$ cat src/rtl/shift_arb_pkg.sv
// Shared types and widths for the two-channel shift arbiter.
package shift_arb_pkg;

  localparam int unsigned DATA_W = 8;
  localparam int unsigned AMT_W  = 3;
  localparam int unsigned ID_W   = 1;

  typedef enum logic [1:0] {
    IDLE,
    SHIFT,
    HOLD
  } arb_state_t;

endpackage

$ cat src/rtl/barrel_shifter_lr_8b.sv
// 8-bit rotating barrel shifter, left (lr=1) or right (lr=0) by 0..7.
module barrel_shifter_lr_8b
  import shift_arb_pkg::*;
(
  input  logic [DATA_W-1:0] a,
  input  logic              lr,
  input  logic [AMT_W-1:0]  amt,
  output logic [DATA_W-1:0] y
);

  logic [AMT_W-1:0]  w_amt_l;
  logic [DATA_W-1:0] w_s1;
  logic [DATA_W-1:0] w_s2;

  // A right rotate by n is a left rotate by (8 - n) mod 8, so one left rotator serves both.
  assign w_amt_l = lr ? amt : (~amt + 3'd1);

  assign w_s1 = w_amt_l[0] ? {a[6:0], a[7]}       : a;
  assign w_s2 = w_amt_l[1] ? {w_s1[5:0], w_s1[7:6]} : w_s1;
  assign y    = w_amt_l[2] ? {w_s2[3:0], w_s2[7:4]} : w_s2;

endmodule

$ cat src/rtl/shift_arbiter_2ch.sv
// Round-robin arbiter sequencing two requesters through one shared rotating shifter.
// Optional grant counters enabled by defining SHARB_STATS_EN.
module shift_arbiter_2ch
  import shift_arb_pkg::*;
#(
  parameter int unsigned CNT_W = 8
) (
  input  logic              clk,
  input  logic              reset,
  input  logic              req0_valid,
  output logic              req0_ready,
  input  logic [DATA_W-1:0] req0_data,
  input  logic              req0_lr,
  input  logic [AMT_W-1:0]  req0_amt,
  input  logic              req1_valid,
  output logic              req1_ready,
  input  logic [DATA_W-1:0] req1_data,
  input  logic              req1_lr,
  input  logic [AMT_W-1:0]  req1_amt,
  output logic              out_valid,
  input  logic              out_ready,
  output logic [DATA_W-1:0] out_data,
  output logic [ID_W-1:0]   out_id,
  output logic              busy
`ifdef SHARB_STATS_EN
  ,
  output logic [CNT_W-1:0]  grant_cnt0,
  output logic [CNT_W-1:0]  grant_cnt1
`endif
);

  arb_state_t r_state;
  arb_state_t w_state_nxt;

  logic [ID_W-1:0]   r_ptr;
  logic [DATA_W-1:0] r_op_data;
  logic              r_op_lr;
  logic [AMT_W-1:0]  r_op_amt;
  logic [ID_W-1:0]   r_op_id;

  logic              w_grant_vld;
  logic [ID_W-1:0]   w_grant_id;
  logic              w_accept;
  logic [DATA_W-1:0] w_sel_data;
  logic              w_sel_lr;
  logic [AMT_W-1:0]  w_sel_amt;
  logic [DATA_W-1:0] w_shift_y;

  // r_ptr holds the last requester served; on a tie the other one wins.
  always_comb begin
    w_grant_vld = req0_valid | req1_valid;
    w_grant_id  = '0;
    if (req0_valid && req1_valid) begin
      w_grant_id = ~r_ptr;
    end else if (req1_valid) begin
      w_grant_id = 1'b1;
    end
  end

  assign w_sel_data = w_grant_id[0] ? req1_data : req0_data;
  assign w_sel_lr   = w_grant_id[0] ? req1_lr   : req0_lr;
  assign w_sel_amt  = w_grant_id[0] ? req1_amt  : req0_amt;

  always_ff @(posedge clk or posedge reset) begin
    if (reset) begin
      r_state <= IDLE;
    end else begin
      r_state <= w_state_nxt;
    end
  end

  always_comb begin
    w_state_nxt = r_state;
    w_accept    = 1'b0;
    req0_ready  = 1'b0;
    req1_ready  = 1'b0;
    case (r_state)
      IDLE: begin
        if (w_grant_vld) begin
          w_accept    = 1'b1;
          req0_ready  = (w_grant_id == 1'b0);
          req1_ready  = (w_grant_id == 1'b1);
          w_state_nxt = SHIFT;
        end
      end
      SHIFT: w_state_nxt = HOLD;
      HOLD: begin
        if (out_ready) begin
          w_state_nxt = IDLE;
        end
      end
      default: w_state_nxt = IDLE;
    endcase
  end

  assign busy = (r_state != IDLE);

  // The shifter only ever sees the latched operands, never the live request inputs.
  barrel_shifter_lr_8b u_shifter (
    .a   (r_op_data),
    .lr  (r_op_lr),
    .amt (r_op_amt),
    .y   (w_shift_y)
  );

  always_ff @(posedge clk or posedge reset) begin
    if (reset) begin
      r_op_data <= '0;
      r_op_lr   <= 1'b0;
      r_op_amt  <= '0;
      r_op_id   <= '0;
      r_ptr     <= 1'b1;
      out_valid <= 1'b0;
      out_data  <= '0;
      out_id    <= '0;
    end else begin
      if (w_accept) begin
        r_op_data <= w_sel_data;
        r_op_lr   <= w_sel_lr;
        r_op_amt  <= w_sel_amt;
        r_op_id   <= w_grant_id;
      end
      if (r_state == SHIFT) begin
        out_data  <= w_shift_y;
        out_id    <= r_op_id;
        out_valid <= 1'b1;
      end
      if ((r_state == HOLD) && out_ready) begin
        out_valid <= 1'b0;
        r_ptr     <= out_id;
      end
    end
  end

`ifdef SHARB_STATS_EN
  logic [CNT_W-1:0] r_grant_cnt0;
  logic [CNT_W-1:0] r_grant_cnt1;

  always_ff @(posedge clk or posedge reset) begin
    if (reset) begin
      r_grant_cnt0 <= '0;
      r_grant_cnt1 <= '0;
    end else begin
      if (req0_ready && req0_valid) r_grant_cnt0 <= r_grant_cnt0 + 1'b1;
      if (req1_ready && req1_valid) r_grant_cnt1 <= r_grant_cnt1 + 1'b1;
    end
  end

  assign grant_cnt0 = r_grant_cnt0;
  assign grant_cnt1 = r_grant_cnt1;
`endif

endmodule

$ cat config.mk
export PLATFORM = ihp-sg13g2
export DESIGN_NAME = shift_arbiter_2ch
export DESIGN_NICKNAME = d
export VERILOG_FILES = /design/src/rtl/shift_arb_pkg.sv /design/src/rtl/barrel_shifter_lr_8b.sv /design/src/rtl/shift_arbiter_2ch.sv
export SDC_FILE = /design/constraint.sdc
export NUM_CORES = 1
export LEC_CHECK = 0
export BUFFER_PORTS_ARGS = -buffer_cell sg13g2_buf_2
export CORE_MARGIN = 17
export CORE_UTILIZATION = 40
export DETAILED_ROUTE_END_ITERATION = 10
export SYNTH_ARGS = -nofsm -noshare
export SYNTH_HDL_FRONTEND = slang
export SYNTH_SLANG_ARGS = --single-unit
$ cat constraint.sdc
create_clock -name clk -period 1.4 [get_ports clk]
set_input_delay 0.28 -clock clk [delete_from_list [all_inputs] [get_ports clk]]
set_output_delay 0.28 -clock clk [all_outputs]
set_load 0.05 [all_outputs]
## Word level (Yosys, flattened, before mapping)

Index checks and enable logic that the tools add are counted.

- Output and inout bits: 13
- Bits in registers: 26
- Input port bits: 29
- Logic and storage cells: 44

- Bitwise gates (word level): 4
- Reduce and logical (&&, ||, !) cells: 6
- Equal/unequal tests: 4
- Multiplexer cells: 20
- Add/sub/neg operators: 1

Operator list:

| kind | number |
|---|---|
| two-way mux 8 bit | 4 |
| two-way mux 1 bit | 11 |
| two-way mux 3 bit | 2 |
| one-hot mux 2 bit (3 select lines) | 1 |
| two-way mux 2 bit | 2 |
| != test 2 bit (second input constant) | 2 |
| nonzero test 2 bit | 2 |
| adder 3 x 1 -> 3 bit (second input constant) | 1 |
| NOT 3 bit | 1 |
| == test 2 x 1 -> 1 bit (second input constant) | 1 |
| == test 2 bit (second input constant) | 1 |
| logical AND 1 bit | 2 |
| logical NOT 2 bit | 1 |
| NOT 1 bit | 2 |
| AND reduction 2 bit | 1 |
| OR 1 bit | 1 |

## Logic depth before layout (Yosys ltp)

Gate-level depths: netlist of run 1.

- Word-level depth: 6
- Depth in mapped cells: 7
- Depth with buffers taken out: 5

## Hierarchy

A second synthesis of run 1 with hierarchy kept.

- Cell total of the unflattened synthesis: 132
- Area total of the unflattened synthesis: 2,755.6 um^2

Modules (own cells, without submodules):

| module | instances | sequential area each (um^2) | cells each | area each (um^2) |
|---|---|---|---|---|
| shift_arbiter_2ch | 1 | 1,273.7 | 108 | 2,165.9 |
| barrel_shifter_lr_8b | 1 | 0.0 | 24 | 589.7 |

## Worst setup path after synthesis of run 1

No wires, ideal clock.

- Path type: register to register
- From: reg r_state[1]
- To: reg r_op_amt[0]
- Setup time: 0.130 ns
- Data required time: 1.270 ns
- Arrival time: 0.988 ns
- Period minus slack after synthesis: 1.118 ns
- Path slack: 0.282 ns
- Buffers on the path: 2
- Stages on the path, launching flop included: 7
- Cells stage by stage: dfrbpq_1 nor2_1 and3_1 buf_1 buf_1 a22oi_1 o21ai_1

- Longest elaborated chain between the ends: 2

Ends and longest elaborated chain:

| item | line | RTL |
|---|---|---|
| from (decl) | shift_arbiter_2ch.sv:32 | `arb_state_t r_state;` |
| from (signal assigned) | shift_arbiter_2ch.sv:68 | `r_state <= w_state_nxt;` |
| logical NOT 2 bit | shift_arbiter_2ch.sv:77 | `case (r_state)` |
| two-way mux 1 bit | shift_arbiter_2ch.sv:77 |  |
| to (signal assigned) | shift_arbiter_2ch.sv:120 | `r_op_amt <= w_sel_amt;` |
| to (decl) | shift_arbiter_2ch.sv:38 | `logic [AMT_W-1:0] r_op_amt;` |

No other way between the ends.
A chain may end at the register's enable or synchronous reset.

## Final worst setup path of run 1

- From: reg r_state[0]
- To: out req1_ready

- Longest elaborated chain between the ends: 2

Ends and longest elaborated chain:

| item | line | RTL |
|---|---|---|
| logical NOT 2 bit | shift_arbiter_2ch.sv:77 |  |
| two-way mux 1 bit | shift_arbiter_2ch.sv:77 |  |
| to (decl) | shift_arbiter_2ch.sv:16 | `output logic req1_ready,` |

No other way between the ends.

==> flow_summary_export.csv, run 1 <==
group,metric,value,unit
power_and_ir_drop,power_frac_seq,47.4,%
job,maxCapViolations,0,
setup_path,cp.required,1120,ps
setup_path,crit_type,"flop to output port",
logic_synthesis,syn_area_per_cell,16.46,um2
status,status,"finished clean",
clock_tree,post_cts.resized_instances,0,
layout,layout.cells.non_filler,207,
setup_path,cp_slowest_stage_delay,260,ps
power_and_ir_drop,total_power,3.553,mW
timing,rsz0062_at_grt,"no",
grt,grt_pass1_vias,1321,
logic_synthesis,syn_inst,155,
drt,wl_per_cell,25.53,um
logic_synthesis,dominantRegCellSynth,"dfrbpq_1",
setup_path,rr_startpoint,"r_op_amt[1]",
drt,route.metal4.wl,65,um
setup_path,crit_chain,"nor2_1 > and3_1 > buf_2",
grt,grt_overflow,0,
timing,fmax,758.7,MHz
floorplanning,die_x,113.9,um
drt,ant_nets,0,
layout,n_fill_cell,363,
grt,grt_usage,5.821,%
timing,fin_crit,1318,ps
logic_synthesis,yosysMostFrequentCell,"dfrbpq_1",
power_and_ir_drop,comb_power_share,44.3,%
logic_synthesis,synth-seq-area-share,49.94,%
logic_synthesis,syn-num-nets,184,
setup_path,worstSetupStartpointType,"flop",
drt,vias,1271,
drt,drc,0,
setup_path,worst_ep_arrival_time,1040,ps
floorplanning,die_y,113.9,um
clock_tree,cts_hold_buf,0,
timing,final-hold-violation-count,0,
timing,tns,0,ps
setup_path,critPathCaptureType,"output port",
timing,slew_viol_final,0,
setup_path,worst_path_max_delay_cell,"and3_1",
clock_tree,clock_path_buffers,2,
logic_synthesis,synthTopCellsByArea,"dfrbpq_1 (50%), a22oi_1 (8.5%), mux2_1 (6.4%)",
floorplanning,core_area,5988,um2
timing,post-route-period-util,94.14,%
clock_tree,cts_setup_buffers,0,
floorplanning,die_area,12960,um2
layout,drive_above_1_share,23.67,%
power_and_ir_drop,ir_drop,7.389,mV
place,placedCellCount,200,
setup_path,critPathTopFamily,"simple AND/OR/NAND/NOR gates",
clock_tree,cts_tree,"built",
drt,wl_metal3,2.278,mm
grt,antenna_found_initial,0,
floorplanning,fp-row-count,20,
logic_synthesis,synth_top_cell_by_area,"dfrbpq_1",
clock_tree,cts_root_buffer,"buf_4",
place,dp_hpwl,4.354,mm
grt,grt_start_max_net_pins,9,
grt,grt_pass1_wl,8.323,mm
worst_hold_path,holdCritStartpoint,"out_ready",
drt,drtPass1Iterations,4,
power_and_ir_drop,p_leak,199.1,nW
drt,viasPerCell,6.140,
layout,diodes,0,
layout,final_nets,236,
timing,clock_skew,1.996,ps
place,post-place-ws,278.7,ps
logic_synthesis,yosys_warnings,1,
timing,worst_slew_pin_slew,216.1,ps
timing,drv_fanout,0,
layout,area_delta_synth_final,17.78,%
clock_tree,htreeDepth,2,
setup_path,path_buf_inv,1,
floorplanning,ios,42,
clock_tree,cts.sinks,26,
timing,relSlewSlack,91.38,%
logic_synthesis,syn_area,2551,um2
drt,metal2_length,2.940,mm
clock_tree,clock_latency,190,ps
timing,finalWorstSetupSlack,81.97,ps
place,io_buffers,41,
power_and_ir_drop,powerDensity,1182,nW/um2
logic_synthesis,synth_cell_types,22,
floorplanning,taps,0,
place,gp_congestion,0.5286,
power_and_ir_drop,p_switching,1.302,mW
clock_tree,cts_buffers,5,
power_and_ir_drop,p_int,2.251,mW
worst_hold_path,worstHoldPathType,"primary input to flop",
clock_tree,clk_pin_slew,50,ps
logic_synthesis,ys_ff_latch,26,
drt,wl,5.284,mm
logic_synthesis,synth.top_cells.by_count,"dfrbpq_1 (26), a22oi_1 (20), nand2_1 (20)",
power_and_ir_drop,clkPwrFrac,8.3,%
floorplanning,start_util,42.61,%
timing,setup_viol,0,
power_and_ir_drop,switching_share,36.64,%
logic_synthesis,synth_top_cell_area_share,49.94,%
drt,drt_iter0_markers,75,
setup_path,cp-startpoint,"r_state[0]",
setup_path,worstPathMaxFanout,7,
cell type report:
cell class	instances	area (um2)	area share [%]
sequential	26	1274	42.39
multi-input combinational	103	1087	36.17
timing repair buffer	54	468.1	15.58
inverter	17	92.53	3.080
clock buffer	5	72.58	2.415
clock inverter	2	10.89	0.3623
cells in the final DEF (no fill, tap or decap):
| master | count |
|---|---|
| inv_1 | 19 |
| a21o_1 | 1 |
| dfrbpq_1 | 26 |
| nand2b_1 | 2 |
| buf_1 | 12 |
| o21ai_1 | 16 |
| nor2b_1 | 7 |
| nor2b_2 | 1 |
| a21oi_1 | 2 |
| nand2_1 | 20 |
| or3_1 | 1 |
| buf_4 | 5 |
| mux2_1 | 9 |
| and3_1 | 2 |
| buf_2 | 42 |
| a22oi_1 | 20 |
| a221oi_1 | 8 |
| a21oi_2 | 1 |
| nor2_1 | 6 |
| and4_1 | 1 |
| xor2_1 | 1 |
| nand3b_1 | 1 |
| nor3_1 | 4 |
through the flow:
step                      hold slack, ps  cell area [um2]  util, %
after floorplan                    270.4             2551        -
after global placement             269.3             2921    48.79
final                              241.7             3005    50.18
after CTS                          229.9             3005    50.18
after global routing               221.0             3005    50.18
after detailed placement           272.6             2921    48.79
path summary, 6_finish.rpt:
check	to	slack, ps	cells past startpoint
worst max-delay path	req1_ready	80	3
worst min-delay path	r_state[1]	240	2
worst max register to register	out_data[3]	220	6
worst min register to register	out_data[7]	280	2
max in group asynchronous	out_data[5]	690	3
min in group asynchronous	r_op_amt[2]	420	2
sequential cells by signal, summed over array words and instances (netlist names):
name,flops
r_op_id,1
out_valid,1
r_ptr,1
r_state,2
out_data,8
r_op_data,8
out_id,1
r_op_lr,1
r_op_amt,3
power groups by stage:
| stage | Sequential, mW | Combinational, mW | Clock, mW |
|---|---|---|---|
| 3_3_place_gp | 1.68 | 1.52 | 0 |
| 2_1_floorplan | 1.85 | 1.06 | 0 |
| 6_report | 1.68 | 1.57 | 0.296 |
| 3_5_place_dp | 1.70 | 1.57 | 0 |
| 5_1_grt | 1.72 | 1.73 | 0.343 |
| 4_1_cts | 1.69 | 1.57 | 0.310 |
cells by family (layout without fill, tap and decap cells):
| kind of cell | count (synthesis) | in the layout | share of synthesized area, % |
|---|---|---|---|
| buf+inv | 26 | 78 | 7.470 |
| flops | 26 | 26 | 49.94 |
| mux | 9 | 9 | 6.403 |
| compound gates | 48 | 48 | 20.53 |
| simple gates | 45 | 45 | 15.08 |
| xor+xnor | 1 | 1 | 0.5692 |
routing by layer:
layer	GRT usage, %	part of all wire (%)	vias up
Metal3	9.106	43	12
Metal5	0	0	-
Metal4	0	1.2	0
Metal1	-	-	680
Metal2	14.85	56	579
Note: power is estimated with default switching activity, not from simulation.
==> run 2, diff against run 1 <==
--- a/config.mk
+++ b/config.mk
@@ -7,8 +7,9 @@
 export LEC_CHECK = 0
 export BUFFER_PORTS_ARGS = -buffer_cell sg13g2_buf_2
 export CORE_MARGIN = 17
-export CORE_UTILIZATION = 40
+export CORE_UTILIZATION = 53
 export DETAILED_ROUTE_END_ITERATION = 10
+export PLACE_DENSITY = 0.81
 export SYNTH_ARGS = -nofsm -noshare
 export SYNTH_HDL_FRONTEND = slang
 export SYNTH_SLANG_ARGS = --single-unit
==> flow_summary_export.csv, run 2 (same netlist as run 1, synthesis figures left out) <==
group,metric,value,unit
status,status,"finished clean",
drt,ant_nets,0,
grt,grt_usage,6.918,%
drt,wl,5.206,mm
setup_path,worstSetupStartpointType,"flop",
drt,drc,0,
timing,finalWorstSetupSlack,104.9,ps
drt,dr.max_layer_used,"Metal5",
power_and_ir_drop,power_frac_seq,48.3,%
drt,drtPass1Iterations,4,
clock_tree,cts_tree,"built",
drt,viasPerCell,6.359,
setup_path,critPathCaptureType,"output port",
floorplanning,ios,42,
layout,drive_above_1_share,23.30,%
drt,wl_metal3,2.049,mm
worst_hold_path,worstHoldPathType,"primary input to flop",
clock_tree,htreeDepth,2,
timing,clock_skew,4.428,ps
place,io_buffers,41,
clock_tree,clock_latency,200,ps
clock_tree,clock_path_buffers,2,
clock_tree,cts.sinks,26,
drt,drt_iter0_markers,99,
power_and_ir_drop,total_power,3.482,mW
place,dp_hpwl,4.239,mm
power_and_ir_drop,comb_power_share,45.3,%
power_and_ir_drop,switching_share,37.41,%
grt,grt_pass1_wl,8.157,mm
floorplanning,start_util,57.84,%
setup_path,crit_chain,"nor2_1 > and3_1 > buf_2",
floorplanning,fp-row-count,17,
drt,vias,1310,
clock_tree,clk_pin_slew,70,ps
timing,slew_viol_final,0,
timing,fin_crit,1295,ps
layout,final_area,2968,um2
place,post-place-ws,311.5,ps
grt,grt_pass1_vias,1311,
floorplanning,core_area,4411,um2
clock_tree,cts_hold_buf,0,
job,maxCapViolations,0,
setup_path,cp.required,1120,ps
place,gp_congestion,0.5555,
place,placed_area,2912,um2
layout,final_nets,235,
floorplanning,taps,0,
layout,diodes,0,
clock_tree,cts_setup_buffers,0,
floorplanning,die_x,103.4,um
layout,mostFrequentLayoutCells,"buf_2 (46), dfrbpq_1 (26), nand2_1 (20), a22oi_1 (20), inv_1 (19)",
power_and_ir_drop,ir_drop,12.25,mV
timing,tns,0,ps
clock_tree,cts_root_buffer,"buf_2",
timing,drv_fanout,0,
setup_path,worst_path_max_delay_cell,"dfrbpq_1",
setup_path,crit_type,"flop to output port",
grt,antenna_found_initial,0,
timing,post-route-period-util,92.51,%
power_and_ir_drop,p_int,2.180,mW
layout,reg_top3,"out_data (8), r_op_data (8), r_op_amt (3)",
timing,final-hold-violation-count,0,
drt,wl_per_cell,25.27,um
grt,grt_overflow,0,
setup_path,cp_slowest_stage_delay,240,ps
power_and_ir_drop,clkPwrFrac,6.4,%
floorplanning,die_area,10690,um2
clock_tree,cts_buffers,5,
power_and_ir_drop,powerDensity,1173,nW/um2
layout,area_delta_synth_final,16.36,%
clock_tree,post_cts.resized_instances,0,
power_and_ir_drop,p_leak,106.4,nW
floorplanning,die_y,103.4,um
setup_path,worst_ep_arrival_time,1020,ps
drt,route.metal4.wl,277,um
timing,worst_slew_pin_slew,222.6,ps
setup_path,worstPathMaxFanout,6,
drt,metal2_length,2.864,mm
power_and_ir_drop,p_switching,1.303,mW
layout,layout.cells.non_filler,206,
grt,grt_start_max_net_pins,9,
timing,setup_viol,0,
timing,fmax,772.1,MHz
place,placedCellCount,199,
timing,relSlewSlack,91.12,%
layout,final_common_cell,"buf_2",
timing,rsz0062_at_grt,"no",
-- run 2: changes by cell type in the layout (fill, tap and decap cells not counted) --
cell   delta
buf_2     +4
buf_4     -5
-- run 2: layout make-up --
cell class,count,area (um2)
Clock inverter,2,10.89
Multi-Input combinational cell,103,1087
Clock buffer,5,45.36
Inverter,17,92.53
Timing Repair Buffer,53,459.0
Sequential cell,26,1274
Fill cell,223,1442
-- run 2: through the flow --
stage / hold WS, ps / util, %
3_3_place_gp: 269.0 / 66.02
4_1_cts: 230.7 / 67.30
5_1_grt: 230.0 / 67.30
2_1_floorplan: 270.4 / -
3_5_place_dp: 272.3 / 66.02
6_report: 238.8 / 67.30
-- run 2: per-layer routing --
layer   global-route usage [%]  vias up
Metal1                       -      673
Metal2                   19.44      584
Metal3                   9.542       51
Metal4                       0        2
Metal5                       0        -
-- run 2: final timing paths --
kind	from	to	slack (ps)	cells past startpoint
max	r_state[1]	req1_ready	100	3
max reg2reg	r_op_amt[1]	out_data[7]	270	6
min	out_ready	r_state[1]	240	2
min in group asynchronous	reset	r_state[0]	430	2
max in group asynchronous	reset	r_op_data[2]	680	3
min reg2reg	out_data[7]	out_data[7]	290	2
-- run 2: critical path, delay by kind of cell, from the launching register on --
| family | cells | cell delay (ps) |
|---|---|---|
| flops | 1 | 240 |
| buf+inv | 1 | 190 |
| simple gates | 2 | 390 |
-- run 2: power by group through the flow --
stage	registers [mW]	logic (mW)	clock network [mW]
after floorplan	1.85	1.06	0
after global placement	1.68	1.50	0
after detailed placement	1.70	1.56	0
after CTS	1.68	1.57	0.226
after global routing	1.71	1.72	0.248
final	1.68	1.58	0.222
==> run 3, diff against run 2 <==
--- a/config.mk
+++ b/config.mk
@@ -9,7 +9,7 @@
 export CORE_MARGIN = 17
 export CORE_UTILIZATION = 53
 export DETAILED_ROUTE_END_ITERATION = 10
-export PLACE_DENSITY = 0.81
+export PLACE_DENSITY_LB_ADDON = 0.1
 export SYNTH_ARGS = -nofsm -noshare
 export SYNTH_HDL_FRONTEND = slang
 export SYNTH_SLANG_ARGS = --single-unit
==> flow_summary_export.csv, run 3 (same netlist as run 1, synthesis figures left out) <==
group,metric,value,unit
timing,finalWorstSetupSlack,105.7,ps
place,post-place-ws,293.9,ps
setup_path,worstPathMaxFanout,6,
setup_path,path_buf_inv,1,
timing,worst_slew_pin_slew,217.8,ps
timing,fin_crit,1294,ps
setup_path,worstSetupStartpointType,"flop",
layout,final_area,2968,um2
power_and_ir_drop,ir_drop,8.929,mV
layout,area_delta_synth_final,16.36,%
layout,layout.cells.non_filler,206,
clock_tree,clk_pin_slew,70,ps
clock_tree,cts.sinks,26,
clock_tree,cts_setup_buffers,0,
setup_path,worst_path_max_delay_cell,"dfrbpq_1",
floorplanning,die_area,10690,um2
clock_tree,clock_path_buffers,2,
floorplanning,ios,42,
timing,setup_viol,0,
clock_tree,cts_tree,"built",
layout,drive_above_1_share,24.27,%
timing,post-route-period-util,92.45,%
setup_path,crit_chain,"nor2_1 > and3_2 > buf_2",
floorplanning,start_util,57.84,%
drt,ant_nets,0,
setup_path,crit_type,"flop to output port",
drt,vias,1283,
setup_path,critPathCaptureType,"output port",
place,placed_area,2912,um2
grt,grt_start_max_net_pins,9,
drt,drc,0,
place,dp_hpwl,3.961,mm
floorplanning,die_x,103.4,um
layout,reg_top3,"out_data (8), r_op_data (8), r_op_amt (3)",
timing,clock_skew,2.221,ps
layout,final_common_cell,"buf_2",
timing,timing.hold.ws,216.9,ps
status,status,"finished clean",
clock_tree,cts_root_buffer,"buf_2",
clock_tree,cts_buffers,5,
worst_hold_path,worstHoldPathType,"primary input to flop",
drt,drt_iter0_markers,117,
drt,wl,4.810,mm
timing,fmax,772.6,MHz
layout,mostFrequentLayoutCells,"buf_2 (46), dfrbpq_1 (26), nand2_1 (20), a22oi_1 (20), inv_1 (19)",
layout,diodes,0,
power_and_ir_drop,p_leak,106.1,nW
drt,drtPass1Iterations,4,
setup_path,timing.rr.end,"out_data[3]",
clock_tree,clock_latency,210,ps
grt,antenna_found_initial,0,
timing,final-hold-violation-count,0,
setup_path,rr_startpoint,"r_op_amt[1]",
setup_path,cp.required,1120,ps
layout,ff_latch_area,1274,um2
clock_tree,htreeDepth,2,
clock_tree,cts_hold_buf,0,
timing,relSlewSlack,91.31,%
setup_path,ff2ff_setup_slack,250,ps
clock_tree,post_cts.resized_instances,0,
place,gp_congestion,0.5382,
timing,slew_viol_final,0,
layout,final_nets,235,
grt,grt_pass1_vias,1360,
worst_hold_path,hold_end,"r_state[1]",
layout,n_fill_cell,229,
setup_path,critPathTopFamily,"simple AND/OR/NAND/NOR gates",
setup_path,worst_ep_arrival_time,1010,ps
drt,viasPerCell,6.228,
worst_hold_path,whs_path_depth,2,
layout,multi_input_area,1087,um2
floorplanning,taps,0,
floorplanning,fp-row-count,17,
floorplanning,die_y,103.4,um
place,io_buffers,41,
floorplanning,core_area,4411,um2
timing,tns,0,ps
place,placedCellCount,199,
setup_path,cp_slowest_stage_delay,240,ps
grt,grt_usage,6.850,%
grt,grt_overflow,0,
timing,drv_fanout,0,
job,maxCapViolations,0,
worst_hold_path,holdCritStartpoint,"out_ready",
power_and_ir_drop,powerDensity,1164,nW/um2
timing,rsz0062_at_grt,"no",
setup_path,r2r_cells,6,
grt,grt_pass1_wl,8.085,mm
drt,wl_per_cell,23.35,um
## run 3: layer usage
layer	up-vias	global-route usage (%)	wire, um
Metal1	672	-	-
Metal4	0	0	153
Metal3	31	10.22	2110
Metal5	-	0	0
Metal2	580	18.21	2546
## run 3: how the worst max path moves through the flow
| stage | start | endpoint | slack [ps] | cells past startpoint |
|---|---|---|---|---|
| after floorplan | r_state[1] | r_op_amt[0] | 280 | 6 |
| after global placement | r_op_amt[1] | out_data[2] | 340 | 5 |
| after detailed placement | r_op_amt[1] | out_data[3] | 290 | 6 |
| after CTS | r_state[1] | req0_ready | 70 | 3 |
| after global routing | r_state[1] | req1_ready | 20 | 3 |
| final | r_state[1] | req1_ready | 110 | 3 |
## run 3: per-stage QoR
step	utilization (%)	power [mW]
after floorplan	-	2.914
final	67.30	3.454
after detailed placement	66.02	3.241
after CTS	67.30	3.460
after global placement	66.02	3.180
after global routing	67.30	3.707
## run 3: final cells by class
| cell class | count | share of cell area [%] |
|---|---|---|
| sequential | 26 | 42.91 |
| clock buffer | 5 | 1.528 |
| clock inverter | 2 | 0.3667 |
| timing repair buffer | 53 | 15.46 |
| multi-input combinational | 103 | 36.61 |
| inverter | 17 | 3.117 |
## run 3: where the power goes
group / switching, mW / internal [mW]
Sequential: 0.159 / 1.51
Clock: 0.149 / 0.0761
Combinational: 0.962 / 0.601
## run 3: worst reg2reg max path, delay by kind of cell (launching register included)
kind	cells	stage delay, ps
xor gates and xnor gates	1	200
DFF	1	280
buffers and inverters	1	190
and+or+nand+nor	2	120
AOI/OAI and AO/OA	2	250
